<file path="src/rtl/npu_csr_ahb_slave_pkg.sv">
// Shared constants, FSM state type and address decode for the NPU CSR AHB-Lite slave.
package npu_csr_pkg;

    localparam logic [11:0] CSR_CTRL    = 12'h000;
    localparam logic [11:0] CSR_STATUS  = 12'h004;
    localparam logic [11:0] CSR_RESULT  = 12'h008;
    localparam logic [11:0] CSR_SCRATCH = 12'h00C;

    localparam int CTRL_START     = 0;
    localparam int CTRL_IMG_LO    = 1;
    localparam int CTRL_IMG_HI    = 2;
    localparam int CTRL_TEST_MODE = 3;
    localparam int CTRL_IRQ_EN    = 4;

    localparam int STATUS_BUSY = 0;
    localparam int STATUS_DONE = 1;

    localparam logic [1:0] HTRANS_IDLE   = 2'b00;
    localparam logic [1:0] HTRANS_BUSY   = 2'b01;
    localparam logic [1:0] HTRANS_NONSEQ = 2'b10;
    localparam logic [1:0] HTRANS_SEQ    = 2'b11;

    localparam logic [2:0] HSIZE_WORD = 3'b010;

    typedef enum logic [2:0] {
        ST_IDLE,
        ST_WR,
        ST_RD_WAIT,
        ST_RD_DATA,
        ST_ERR1,
        ST_ERR2
    } state_e;

    // A transfer is legal only as a full word to one of the four registers in our 4 KiB page.
    function automatic logic csr_access_legal(input logic [31:0] haddr,
                                              input logic [2:0]  hsize,
                                              input logic [19:0] base_page);
        logic reg_hit;
        reg_hit = (haddr[11:0] == CSR_CTRL)   || (haddr[11:0] == CSR_STATUS) ||
                  (haddr[11:0] == CSR_RESULT) || (haddr[11:0] == CSR_SCRATCH);
        return (haddr[31:12] == base_page) && (hsize == HSIZE_WORD) && reg_hit;
    endfunction

endpackage

</file>
<file path="src/rtl/npu_csr_ahb_slave_if.sv">
// AHB-Lite signal bundle between the system master and the NPU CSR slave.
interface npu_csr_ahb_slave_if;

    logic [31:0] haddr;
    logic        hwrite;
    logic [2:0]  hsize;
    logic [2:0]  hburst;
    logic [3:0]  hprot;
    logic [1:0]  htrans;
    logic        hmastlock;
    logic [31:0] hwdata;
    logic        hready;
    logic        hresp;
    logic [31:0] hrdata;

    modport master (
        output haddr, hwrite, hsize, hburst, hprot, htrans, hmastlock, hwdata,
        input  hready, hresp, hrdata
    );

    modport slave (
        input  haddr, hwrite, hsize, hburst, hprot, htrans, hmastlock, hwdata,
        output hready, hresp, hrdata
    );

endinterface

</file>
<file path="src/rtl/npu_csr_ahb_slave.sv">
// AHB-Lite slave for the NPU control/status registers: zero-wait writes,
// one-wait-state reads, two-cycle ERROR response for illegal accesses.
module npu_csr_ahb_slave
    import npu_csr_pkg::*;
#(
    parameter logic [31:0] BASE_ADDR = 32'h4000_0000
) (
    input  logic                clk,
    input  logic                reset,
    npu_csr_ahb_slave_if.slave  ahb,
    output logic                npu_start_o,
    output logic                npu_test_mode_o,
    output logic [1:0]          npu_test_img_index_o,
    input  logic                npu_busy_i,
    input  logic                npu_done_i,
    input  logic [4:0]          npu_class_i,
    input  logic [7:0]          npu_conf_i,
    output logic                irq_o
);

    state_e      state_q, state_d;
    logic [11:0] addr_q, addr_d;
    logic        hready, hresp;
    logic [31:0] hrdata_q, rd_data;

    logic [1:0]  ctrl_img_q;
    logic        ctrl_test_q, ctrl_irq_en_q;
    logic        status_done_q;
    logic [4:0]  result_class_q;
    logic [7:0]  result_conf_q;
    logic [31:0] scratch_q;
    logic        start_q;

    logic wr_en, wr_ctrl, wr_status, wr_scratch, legal;

    logic unused_bus;
    assign unused_bus = ^{ahb.hburst, ahb.hprot, ahb.hmastlock, ahb.htrans[0]};

    assign legal = csr_access_legal(ahb.haddr, ahb.hsize, BASE_ADDR[31:12]);

    // NOTE: every output of this block gets a default first, so no path can infer a latch.
    always_comb begin
        state_d = state_q;
        addr_d  = addr_q;
        hready  = 1'b1;
        hresp   = 1'b0;
        case (state_q)
            ST_RD_WAIT: begin
                hready  = 1'b0;
                state_d = ST_RD_DATA;
            end
            ST_ERR1: begin
                hready  = 1'b0;
                hresp   = 1'b1;
                state_d = ST_ERR2;
            end
            ST_ERR2: hresp = 1'b1;
            default: ;
        endcase
        // Any cycle with hready high is also an address phase for the next transfer.
        if (hready) begin
            state_d = ST_IDLE;
            if (ahb.htrans[1]) begin
                addr_d = ahb.haddr[11:0];
                if (!legal)          state_d = ST_ERR1;
                else if (ahb.hwrite) state_d = ST_WR;
                else                 state_d = ST_RD_WAIT;
            end
        end
    end

    // NOTE: sequential state uses non-blocking assignments so all flops update from pre-edge values.
    always_ff @(posedge clk or posedge reset) begin
        if (reset) begin
            state_q <= ST_IDLE;
            addr_q  <= '0;
        end else begin
            state_q <= state_d;
            addr_q  <= addr_d;
        end
    end

    assign wr_en      = (state_q == ST_WR);
    assign wr_ctrl    = wr_en && (addr_q == CSR_CTRL);
    assign wr_status  = wr_en && (addr_q == CSR_STATUS);
    assign wr_scratch = wr_en && (addr_q == CSR_SCRATCH);

    always_comb begin
        rd_data = '0;
        case (addr_q)
            CSR_CTRL: begin
                rd_data[CTRL_IMG_HI:CTRL_IMG_LO] = ctrl_img_q;
                rd_data[CTRL_TEST_MODE]          = ctrl_test_q;
                rd_data[CTRL_IRQ_EN]             = ctrl_irq_en_q;
            end
            CSR_STATUS: begin
                rd_data[STATUS_BUSY] = npu_busy_i;
                rd_data[STATUS_DONE] = status_done_q;
            end
            CSR_RESULT:  rd_data = {16'h0, result_conf_q, 3'b000, result_class_q};
            CSR_SCRATCH: rd_data = scratch_q;
            default:     rd_data = '0;
        endcase
    end

    always_ff @(posedge clk or posedge reset) begin
        if (reset) begin
            ctrl_img_q     <= '0;
            ctrl_test_q    <= 1'b0;
            ctrl_irq_en_q  <= 1'b0;
            status_done_q  <= 1'b0;
            result_class_q <= '0;
            result_conf_q  <= '0;
            scratch_q      <= '0;
            start_q        <= 1'b0;
            hrdata_q       <= '0;
        end else begin
            if (wr_ctrl) begin
                ctrl_img_q    <= ahb.hwdata[CTRL_IMG_HI:CTRL_IMG_LO];
                ctrl_test_q   <= ahb.hwdata[CTRL_TEST_MODE];
                ctrl_irq_en_q <= ahb.hwdata[CTRL_IRQ_EN];
            end
            if (wr_scratch) scratch_q <= ahb.hwdata;
            start_q <= wr_ctrl && ahb.hwdata[CTRL_START] && !npu_busy_i;
            // A completion in the same cycle as the W1C must not be lost.
            if (npu_done_i) begin
                status_done_q  <= 1'b1;
                result_class_q <= npu_class_i;
                result_conf_q  <= npu_conf_i;
            end else if (wr_status && ahb.hwdata[STATUS_DONE]) begin
                status_done_q <= 1'b0;
            end
            if (state_q == ST_RD_WAIT) hrdata_q <= rd_data;
        end
    end

    assign ahb.hready           = hready;
    assign ahb.hresp            = hresp;
    assign ahb.hrdata           = hrdata_q;
    assign npu_start_o          = start_q;
    assign npu_test_mode_o      = ctrl_test_q;
    assign npu_test_img_index_o = ctrl_img_q;
    assign irq_o                = status_done_q && ctrl_irq_en_q;

endmodule

</file>
<file path="src/flat_wrapper.sv">
// flat-port wrapper written by rule: the top's interface ports become plain ports
module npu_csr_ahb_slave_flat import npu_csr_pkg::*;
#(
    parameter logic [31:0] BASE_ADDR = 32'h4000_0000
)
  (clk, reset, npu_start_o, npu_test_mode_o, npu_test_img_index_o, npu_busy_i, npu_done_i, npu_class_i, npu_conf_i, irq_o, ahb_haddr, ahb_hwrite, ahb_hsize, ahb_hburst, ahb_hprot, ahb_htrans, ahb_hmastlock, ahb_hwdata, ahb_hready, ahb_hresp, ahb_hrdata);
  npu_csr_ahb_slave_if ahb_i ();
  input  logic clk;
  input  logic reset;
  output logic npu_start_o;
  output logic npu_test_mode_o;
  output logic [1:0] npu_test_img_index_o;
  input  logic npu_busy_i;
  input  logic npu_done_i;
  input  logic [4:0] npu_class_i;
  input  logic [7:0] npu_conf_i;
  output logic irq_o;
  input wire logic [$bits(ahb_i.haddr)-1:0] ahb_haddr;
  input wire logic [$bits(ahb_i.hwrite)-1:0] ahb_hwrite;
  input wire logic [$bits(ahb_i.hsize)-1:0] ahb_hsize;
  input wire logic [$bits(ahb_i.hburst)-1:0] ahb_hburst;
  input wire logic [$bits(ahb_i.hprot)-1:0] ahb_hprot;
  input wire logic [$bits(ahb_i.htrans)-1:0] ahb_htrans;
  input wire logic [$bits(ahb_i.hmastlock)-1:0] ahb_hmastlock;
  input wire logic [$bits(ahb_i.hwdata)-1:0] ahb_hwdata;
  output wire logic [$bits(ahb_i.hready)-1:0] ahb_hready;
  output wire logic [$bits(ahb_i.hresp)-1:0] ahb_hresp;
  output wire logic [$bits(ahb_i.hrdata)-1:0] ahb_hrdata;
  assign ahb_i.haddr = ahb_haddr;
  assign ahb_i.hwrite = ahb_hwrite;
  assign ahb_i.hsize = ahb_hsize;
  assign ahb_i.hburst = ahb_hburst;
  assign ahb_i.hprot = ahb_hprot;
  assign ahb_i.htrans = ahb_htrans;
  assign ahb_i.hmastlock = ahb_hmastlock;
  assign ahb_i.hwdata = ahb_hwdata;
  assign ahb_hready = ahb_i.hready;
  assign ahb_hresp = ahb_i.hresp;
  assign ahb_hrdata = ahb_i.hrdata;
  npu_csr_ahb_slave #(.BASE_ADDR(BASE_ADDR)) u_core (.clk(clk), .reset(reset), .ahb(ahb_i), .npu_start_o(npu_start_o), .npu_test_mode_o(npu_test_mode_o), .npu_test_img_index_o(npu_test_img_index_o), .npu_busy_i(npu_busy_i), .npu_done_i(npu_done_i), .npu_class_i(npu_class_i), .npu_conf_i(npu_conf_i), .irq_o(irq_o));
endmodule
</file>
<file path="config.mk">
export PLATFORM = ihp-sg13g2
export DESIGN_NAME = npu_csr_ahb_slave_flat
export DESIGN_NICKNAME = d
export VERILOG_FILES = /design/src/rtl/npu_csr_ahb_slave_pkg.sv /design/src/rtl/npu_csr_ahb_slave_if.sv /design/src/rtl/npu_csr_ahb_slave.sv /design/src/flat_wrapper.sv
export SDC_FILE = /design/constraint.sdc
export NUM_CORES = 1
export LEC_CHECK = 0
export BUFFER_PORTS_ARGS = -buffer_cell sg13g2_buf_2
export CAP_MARGIN = 20
export CORE_ASPECT_RATIO = 1.25
export CORE_MARGIN = 18
export CORE_UTILIZATION = 30
export CTS_CLUSTER_SIZE = 4
export DETAILED_ROUTE_END_ITERATION = 10
export MAX_ROUTING_LAYER = Metal4
export PLACE_DENSITY = 0.48
export SYNTH_ARGS = -nofsm -noshare
export SYNTH_HDL_FRONTEND = slang
export SYNTH_SLANG_ARGS = --single-unit
</file>
<file path="constraint.sdc">
create_clock -name clk -period 3.7 [get_ports clk]
set_input_delay 0.185 -clock clk [delete_from_list [all_inputs] [get_ports clk]]
set_output_delay 0.185 -clock clk [all_outputs]
set_load 0.005 [all_outputs]
</file>
Word level (Yosys, flattened, before mapping)
Index checks and enable logic that the tools add are counted.

Register bits after elaboration: 98. Input bits: 95. Output and inout port bits: 39.

Equality and inequality tests: 13. Mux-type cells: 13. Bitwise operators: 1. Reduce and logical (&&, ||, !) cells: 19.

Operators by type and width (count): one-hot mux 27 bit (2 select lines) (1); == test 12 x 4 -> 1 bit, second input constant (4); == test 12 x 3 -> 1 bit, second input constant (2); zero test 12 bit (2); == test 20 x 19 -> 1 bit, second input constant (1); logical AND 1 bit (9); 2-to-1 mux 3 bit (3); one-hot mux 3 bit (3 select lines) (1); == test 3 x 2 -> 1 bit, second input constant (2); == test 3 bit, second input constant (2); one-hot mux 3 bit (2 select lines) (1); 2-to-1 mux 1 bit (4); one-hot mux 1 bit (4 select lines) (1); OR reduction 2 bit (2); == test 3 x 1 -> 1 bit, second input constant (1); logical OR 1 bit (3); != test 3 x 1 -> 1 bit, second input constant (1); one-hot mux 1 bit (3 select lines) (1); 2-to-1 mux 2 bit (1); AND reduction 2 bit (1); nonzero test 2 bit (1); zero test 1 bit (1); NOT 1 bit (1).

Depth between registers and ports, before layout
Gate-level depths: netlist of the first run.

Word-level depth: 8. Depth in mapped cells: 6. Gate-level depth less buffers: 4.

Worst setup path before layout of the first run
OpenSTA, ideal clock, no wires.

Kind: flip-flop to flip-flop. Start point: register u_core.addr_q[0]. End point: register u_core.scratch_q[0]. Setup time: 0.118 ns. Arrival: 1.079 ns. Required time: 3.582 ns. Setup slack: 2.503 ns. Cell stages (with the launch flop): 7. Clock period less this slack: 1.197 ns. Cell sequence: dfrbpq_1 > or4_1 > nor4_2 > nand4_1 > buf_4 > buf_8 > mux2_1.

Word-level cells in the longest chain between the ends: 2.

RTL lines: start, declared (RTL line npu_csr_ahb_slave.sv:22) `logic [11:0] addr_q, addr_d;`; start signal, assigned (RTL line npu_csr_ahb_slave.sv:79) `addr_q <= addr_d;`; == test 12 x 4 -> 1 bit (RTL line npu_csr_ahb_slave.sv:86) `assign wr_scratch = wr_en && (addr_q == CSR_SCRATCH);`; logical AND 1 bit (RTL line npu_csr_ahb_slave.sv:86); end signal, assigned (RTL line npu_csr_ahb_slave.sv:123) `if (wr_scratch) scratch_q <= ahb.hwdata;`; end, declared (RTL line npu_csr_ahb_slave.sv:31) `logic [31:0] scratch_q;`.

No other way between the ends. A chain may end at the register's enable or synchronous reset.

Final worst setup path of the first run
Start point: register u_core.addr_q[1]. End point: register u_core.scratch_q[14].

Same word-level chain as after synthesis.

==> impl_metrics.json, run 1 <==
{
  "cp-start-kind": "flop",
  "die_h_um": 213.7,
  "io_buffers": 124,
  "tightestPinTransition_ns": 0.7032,
  "areaGrowthSynthToFinish_pct": 26.96,
  "total_leakage_power_uw": 0.9992,
  "antenna_found_initial": 0,
  "fin_cells": 511,
  "fin_crit_sh": 0.5471,
  "cts.repair.resized": 0,
  "std_cell_rows": 46,
  "start_util": 0.3078,
  "cts.sinks": 98,
  "worst_ep_required_time_ns": 3.87,
  "drc": 0,
  "synth_flop_cell": "dfrbpq_1",
  "slew_headroom": 0.7195,
  "synth_common_cells": "dfrbpq_1 (98), mux2_1 (65), nand2_1 (36)",
  "status": "finished with violations",
  "cap_violations": 0,
  "num_io_pins": 134,
  "skew_ns": 0.01394,
  "grt_pass1_wl_um": 24310,
  "netlist_area_sq_mm": 0.007579,
  "holdWs_ns": 0.07011,
  "core_area_sq_mm": 0.02462,
  "cts_tree": "done",
  "ys_seq_area_frac": 0.6335,
  "cp_max_fo": 7,
  "hold_path.startpoint": "npu_class_i[4]",
  "die_x_um": 178.2,
  "critical_path_class": "flop to flop",
  "hold_path_end": "u_core.result_class_q[4]",
  "violations": "max-fanout violations",
  "post_drt_via_cell_ratio": 5.759,
  "grt_max_degree": 17,
  "ant_nets": 0,
  "grt_usage": 0.08086,
  "hold_viol": 0,
  "drt-initial-drc-count": 145,
  "worstPathArrival_ns": 2.20,
  "p_per_area_mw_per_mm2": 295.5,
  "place_congestion": 0.7517,
  "synth.most_common_cell": "dfrbpq_1",
  "reg2reg_depth": 5,
  "setup_ws_ns": 1.676,
  "min_path_type": "primary input to flop",
  "postRouteWirelength_um": 16030,
  "place_ws_ns": 1.625,
  "syn-num-nets": 433,
  "firstDrtPassIters": 4,
  "clk_pin_slew_ns": 0.03,
  "synth_area_leaders": "dfrbpq_1 (63%), mux2_1 (16%), nand2_1 (3.4%), nand3_1 (3.0%), o21ai_1 (3.0%)",
  "grt_setup_unrepaired": "no",
  "dp_cells": 478,
  "wire_per_inst_um": 31.38,
  "syn_area_per_cell_sq_um": 22.42,
  "synth.distinct_cells": 27,
  "nFillCells": 1527,
  "r2r_start": "u_core.addr_q[1]",
  "synthCells": 338,
  "synth_seq_cells": 98,
  "synth_area_leader_cell": "dfrbpq_1",
  "setup_tns_ns": 0,
  "setup_viol": 0,
  "yosys_warnings": 1,
  "timing.fmax_mhz": 494.0,
  "dpl.hpwl_um": 12580,
  "finalMaxSlewViolations": 0,
  "min_path_cells": 2,
  "timing.rr.end": "u_core.scratch_q[14]",
  "clockBufferDepth": 2,
  "drv_fanout": 1,
  "dieArea_sq_mm": 0.03807,
  "cp-end-kind": "flop",
  "synth_top_cell_area_share": 0.6335,
  "rrSetupSlack_ns": 1.68,
  "htreeDepth": 4,
  "clockRootBuffer": "buf_8",
  "taps": 0,
  "n_antenna_cell": 0,
  "period_minus_slack_ns": 2.024,
  "cts_made_buffers": 17,
  "grt_pass1_vias": 3387,
  "vias": 2943,
  "drive_above_1_share": 0.2838,
  "p_total_uw": 2843,
  "ir_worst_vdd_mv": 2.669,
  "final_nets": 594,
  "clock_latency_ns": 0.30,
  "grt.overflow.total": 0
}
==> placed cells by master (no fill, tap or decap), types with 9 or more instances in the layout <==
| master | synthesis | layout |
|---|---|---|
| nand4_1 | 12 | 12 |
| buf_1 | 16 | 36 |
| nand2_1 | 36 | 36 |
| o21ai_1 | 25 | 25 |
| inv_1 | 22 | 36 |
| nor4_1 | 9 | 9 |
| dfrbpq_1 | 98 | 98 |
| mux2_1 | 65 | 65 |
| buf_2 | 0 | 124 |
| buf_16 | 0 | 16 |
| nand3_1 | 25 | 25 |
==> registers in the layout, indices dropped and copies added, names as in the netlist <==
register / flops
u_core.ctrl_irq_en_q: 1
u_core.result_class_q: 5
u_core.npu_test_img_index_o: 2
u_core.npu_start_o: 1
u_core.result_conf_q: 8
u_core.addr_q: 12
u_core.npu_test_mode_o: 1
u_core.ahb.hrdata: 32
u_core.scratch_q: 32
u_core.status_done_q: 1
u_core.state_q: 3
==> timing repair <==
action,in CTS,in global routing
hold buffers,1,1
endpoints found under the hold margin,1,1
setup buffers,0,0
==> critical path, cell delays in order (launching register included) <==
cell	delay, ns
dfrbpq_1	0.18
or4_1	0.27
nor4_2	0.31
nand4_1	0.66
buf_1	0.30
mux2_1	0.18
==> where the power goes <==
group	internal, uW	total (uW)	switching [uW]
combinational	147	250	103
sequential	1550	1600	50.2
clock	659	993	333
total	2360	2840	486
==> metrics by stage <==
step	cell area [sq um]	util
after floorplan	7579	-
after global placement	8764	0.3559
after detailed placement	8764	0.3559
after CTS	9605	0.3901
after global routing	9622	0.3908
final	9622	0.3908
==> metal layers <==
layer	GRT usage	wire [um]	vias to the layer above
Metal1	-	-	1594
Metal2	0.1389	8244	1341
Metal3	0.09856	7751	8
Metal4	0.0002358	36	0
Metal5	-	0	-
==> worst max path at each step <==
stage                                 start                   end  slack, ns  depth (start not counted)
after CTS                  u_core.addr_q[1]  u_core.scratch_q[29]       1.60                          5
after floorplan                       reset      u_core.addr_q[0]       1.62                          1
final                      u_core.addr_q[1]  u_core.scratch_q[14]       1.68                          5
after global placement     u_core.addr_q[0]  u_core.scratch_q[27]       1.65                          5
after global routing       u_core.addr_q[1]  u_core.scratch_q[27]       1.46                          5
after detailed placement  u_core.addr_q[11]  u_core.scratch_q[12]       1.63                          5
==> kinds of logic (layout without fill, tap and decap cells) <==
kind of cell    Yosys count  count (layout)  synth area share
flops                    98              98            0.6335
simple gates            104             104            0.1286
buf+inv                  42             215           0.04238
compound gates           27              27           0.03303
mux                      66              66            0.1606
xor+xnor                  1               1          0.001915
==> layout make-up <==
class | instances | area [sq um] | area share
Sequential cell | 98 | 4801 | 0.4990
Clock buffer | 17 | 749.3 | 0.07788
Multi-Input combinational cell | 198 | 2457 | 0.2553
Inverter | 22 | 119.8 | 0.01245
Clock inverter | 14 | 76.20 | 0.007920
Timing Repair Buffer | 162 | 1419 | 0.1475
No activity file was read; power rests on OpenSTA's default activity.
==> run 2: changes to the inputs <==
--- a/config.mk
+++ b/config.mk
@@ -5,6 +5,7 @@
 export SDC_FILE = /design/constraint.sdc
 export NUM_CORES = 1
 export LEC_CHECK = 0
+export ABC_AREA = 1
 export BUFFER_PORTS_ARGS = -buffer_cell sg13g2_buf_2
 export CAP_MARGIN = 20
 export CORE_ASPECT_RATIO = 1.25
==> constraint.sdc (replaced) <==
create_clock -name clk -period 2.1 [get_ports clk]
set_input_delay 0.105 -clock clk [delete_from_list [all_inputs] [get_ports clk]]
set_output_delay 0.105 -clock clk [all_outputs]
set_load 0.005 [all_outputs]
==> impl_metrics.json, run 2 <==
{
  "vias": 3642,
  "syn-num-nets": 560,
  "cts.repair.resized": 0,
  "dieArea_sq_mm": 0.03917,
  "syn_area_per_cell_sq_um": 16.88,
  "synth_common_cells": "dfrbpq_1 (98), inv_1 (77), o21ai_1 (73)",
  "tightestPinTransition_ns": 0.3344,
  "worstPathArrival_ns": 1.76,
  "clock_latency_ns": 0.30,
  "worst_ep_required_time_ns": 2.26,
  "total_leakage_power_uw": 0.9957,
  "period_minus_slack_ns": 1.598,
  "grt_setup_unrepaired": "no",
  "grt_usage": 0.08284,
  "postRouteWirelength_um": 16970,
  "n_antenna_cell": 0,
  "ant_nets": 0,
  "final_cell_mix": "buf_2 (124), dfrbpq_1 (98), inv_1 (91), o21ai_1 (73), nand2_1 (60)",
  "post_drt_via_cell_ratio": 5.195,
  "io_buffers": 124,
  "nFillCells": 1596,
  "ir_worst_vdd_mv": 5.632,
  "cts_tree": "done",
  "place_ws_ns": 0.4868,
  "core_area_sq_mm": 0.02558,
  "netlist_area_sq_mm": 0.007847,
  "synth_flop_cell": "dfrbpq_1",
  "wl_metal2_um": 9365,
  "grt_pass1_vias": 4077,
  "layout_commonest_cell": "buf_2",
  "grt_max_degree": 17,
  "htreeDepth": 4,
  "place_congestion": 0.7832,
  "cp_max_fo": 8,
  "wl_metal3_um": 7388,
  "final_nets": 784,
  "ys_seq_area_frac": 0.6118,
  "clockRootBuffer": "buf_8",
  "taps": 0,
  "finalMaxSlewViolations": 0,
  "synth_area_leaders": "dfrbpq_1 (61%), o21ai_1 (8.4%), nand2_1 (5.5%), inv_1 (5.3%), nor2_1 (3.7%)",
  "synth_top_cell_area_share": 0.6118,
  "grt_pass1_wl_um": 26490,
  "cp-end-kind": "flop",
  "setup_viol": 0,
  "violations": "max-fanout violations",
  "setup_ws_ns": 0.5021,
  "p_total_uw": 4956,
  "status": "finished with violations",
  "seq_area_sq_mm": 0.004801,
  "cts_made_buffers": 17,
  "dpl.hpwl_um": 13230,
  "wire_per_inst_um": 24.21,
  "num_io_pins": 134,
  "wl_metal4_um": 214,
  "drt-initial-drc-count": 163,
  "synthCells": 465,
  "min_path_type": "primary input to flop",
  "post-cts-setup-buffer-count": 0,
  "areaGrowthSynthToFinish_pct": 37.85,
  "hold_viol": 0,
  "fin_crit_sh": 0.7609,
  "synth.distinct_cells": 23,
  "synth.most_common_cell": "dfrbpq_1",
  "cts_hold_buf": 53,
  "firstDrtPassIters": 4,
  "multi_input_area_sq_mm": 0.002353,
  "start_util": 0.3067,
  "drv_fanout": 1,
  "dp_cells": 613,
  "timing.fmax_mhz": 625.8,
  "setup_tns_ns": 0,
  "std_cell_rows": 47,
  "skew_ns": 0.004521,
  "synth_area_leader_cell": "dfrbpq_1",
  "clockBufferDepth": 2,
  "drc": 0,
  "slew_headroom": 0.8666,
  "die_x_um": 180.7,
  "clk_pin_slew_ns": 0.03,
  "critical_path_class": "flop to flop",
  "p_per_area_mw_per_mm2": 458.1,
  "drive_above_1_share": 0.2140,
  "cts.sinks": 98,
  "synth_seq_cells": 98,
  "fin_cells": 701,
  "cp-start-kind": "flop",
  "die_h_um": 216.8,
  "yosys_warnings": 1,
  "antenna_found_initial": 0,
  "cap_violations": 0,
  "grt.overflow.total": 0
}
run 2: path summary, 6_finish.rpt:
path                                 startpoint                    end  slack [ns]  depth (start not counted)
hold reg to reg            u_core.scratch_q[15]   u_core.scratch_q[15]        0.29                          2
setup reg to reg               u_core.addr_q[9]  u_core.ahb.hrdata[24]        0.50                         10
max in group asynchronous                 reset   u_core.scratch_q[15]        1.36                          5
min in group asynchronous                 reset    u_core.scratch_q[0]        0.10                          2
hold / removal                    ahb_hwdata[8]    u_core.scratch_q[8]        0.01                          3
setup / recovery               u_core.addr_q[9]  u_core.ahb.hrdata[24]        0.50                         10
run 2: layer usage:
| metal | GRT usage | vias to the layer above | share of wire |
|---|---|---|---|
| Metal4 | 0.0005675 | 0 | 0.013 |
| Metal3 | 0.09206 | 32 | 0.44 |
| Metal5 | - | - | 0 |
| Metal2 | 0.1531 | 1578 | 0.55 |
| Metal1 | - | 2032 | - |
run 2: critical path, stage by stage, from the launching register on:
cell and delay (ns):
dfrbpq_1 0.19, nor2_2 0.06, nand2_1 0.09, nor2_2 0.11, nand3_1 0.21, inv_2 0.06, buf_1 0.19, buf_1 0.21
buf_1 0.20, nand3_1 0.10, o21ai_1 0.06
run 2: through the flow:
step | cell area [sq um] | util | hold WS [ns]
3_3_place_gp | 9061 | 0.3542 | 0.2546
3_5_place_dp | 9061 | 0.3542 | 0.2504
2_1_floorplan | 7847 | - | 0.1631
6_report | 10820 | 0.4228 | 0.01197
5_1_grt | 10820 | 0.4228 | 0.0002263
4_1_cts | 10750 | 0.4203 | 0.00009256
run 2: power breakdown:
group / switching [uW] / internal (uW)
clock network: 568 / 1160
logic: 203 / 227
registers: 82.1 / 2710
run 2: kinds of logic (layout without fill, tap and decap cells):
group / count (synthesis) / count (layout) / share of synthesized area
buf+inv: 102 / 338 / 0.08832
simple gates: 158 / 158 / 0.1653
compound gates: 98 / 98 / 0.1138
flops: 98 / 98 / 0.6118
mux: 9 / 9 / 0.02081
run 2: area by class of cell:
| cell class | instances | share of cell area |
|---|---|---|
| Sequential cell | 98 | 0.4438 |
| Timing Repair Buffer | 229 | 0.2229 |
| Inverter | 78 | 0.03942 |
| Multi-Input combinational cell | 265 | 0.2175 |
| Clock buffer | 17 | 0.06927 |
| Clock inverter | 14 | 0.007045 |
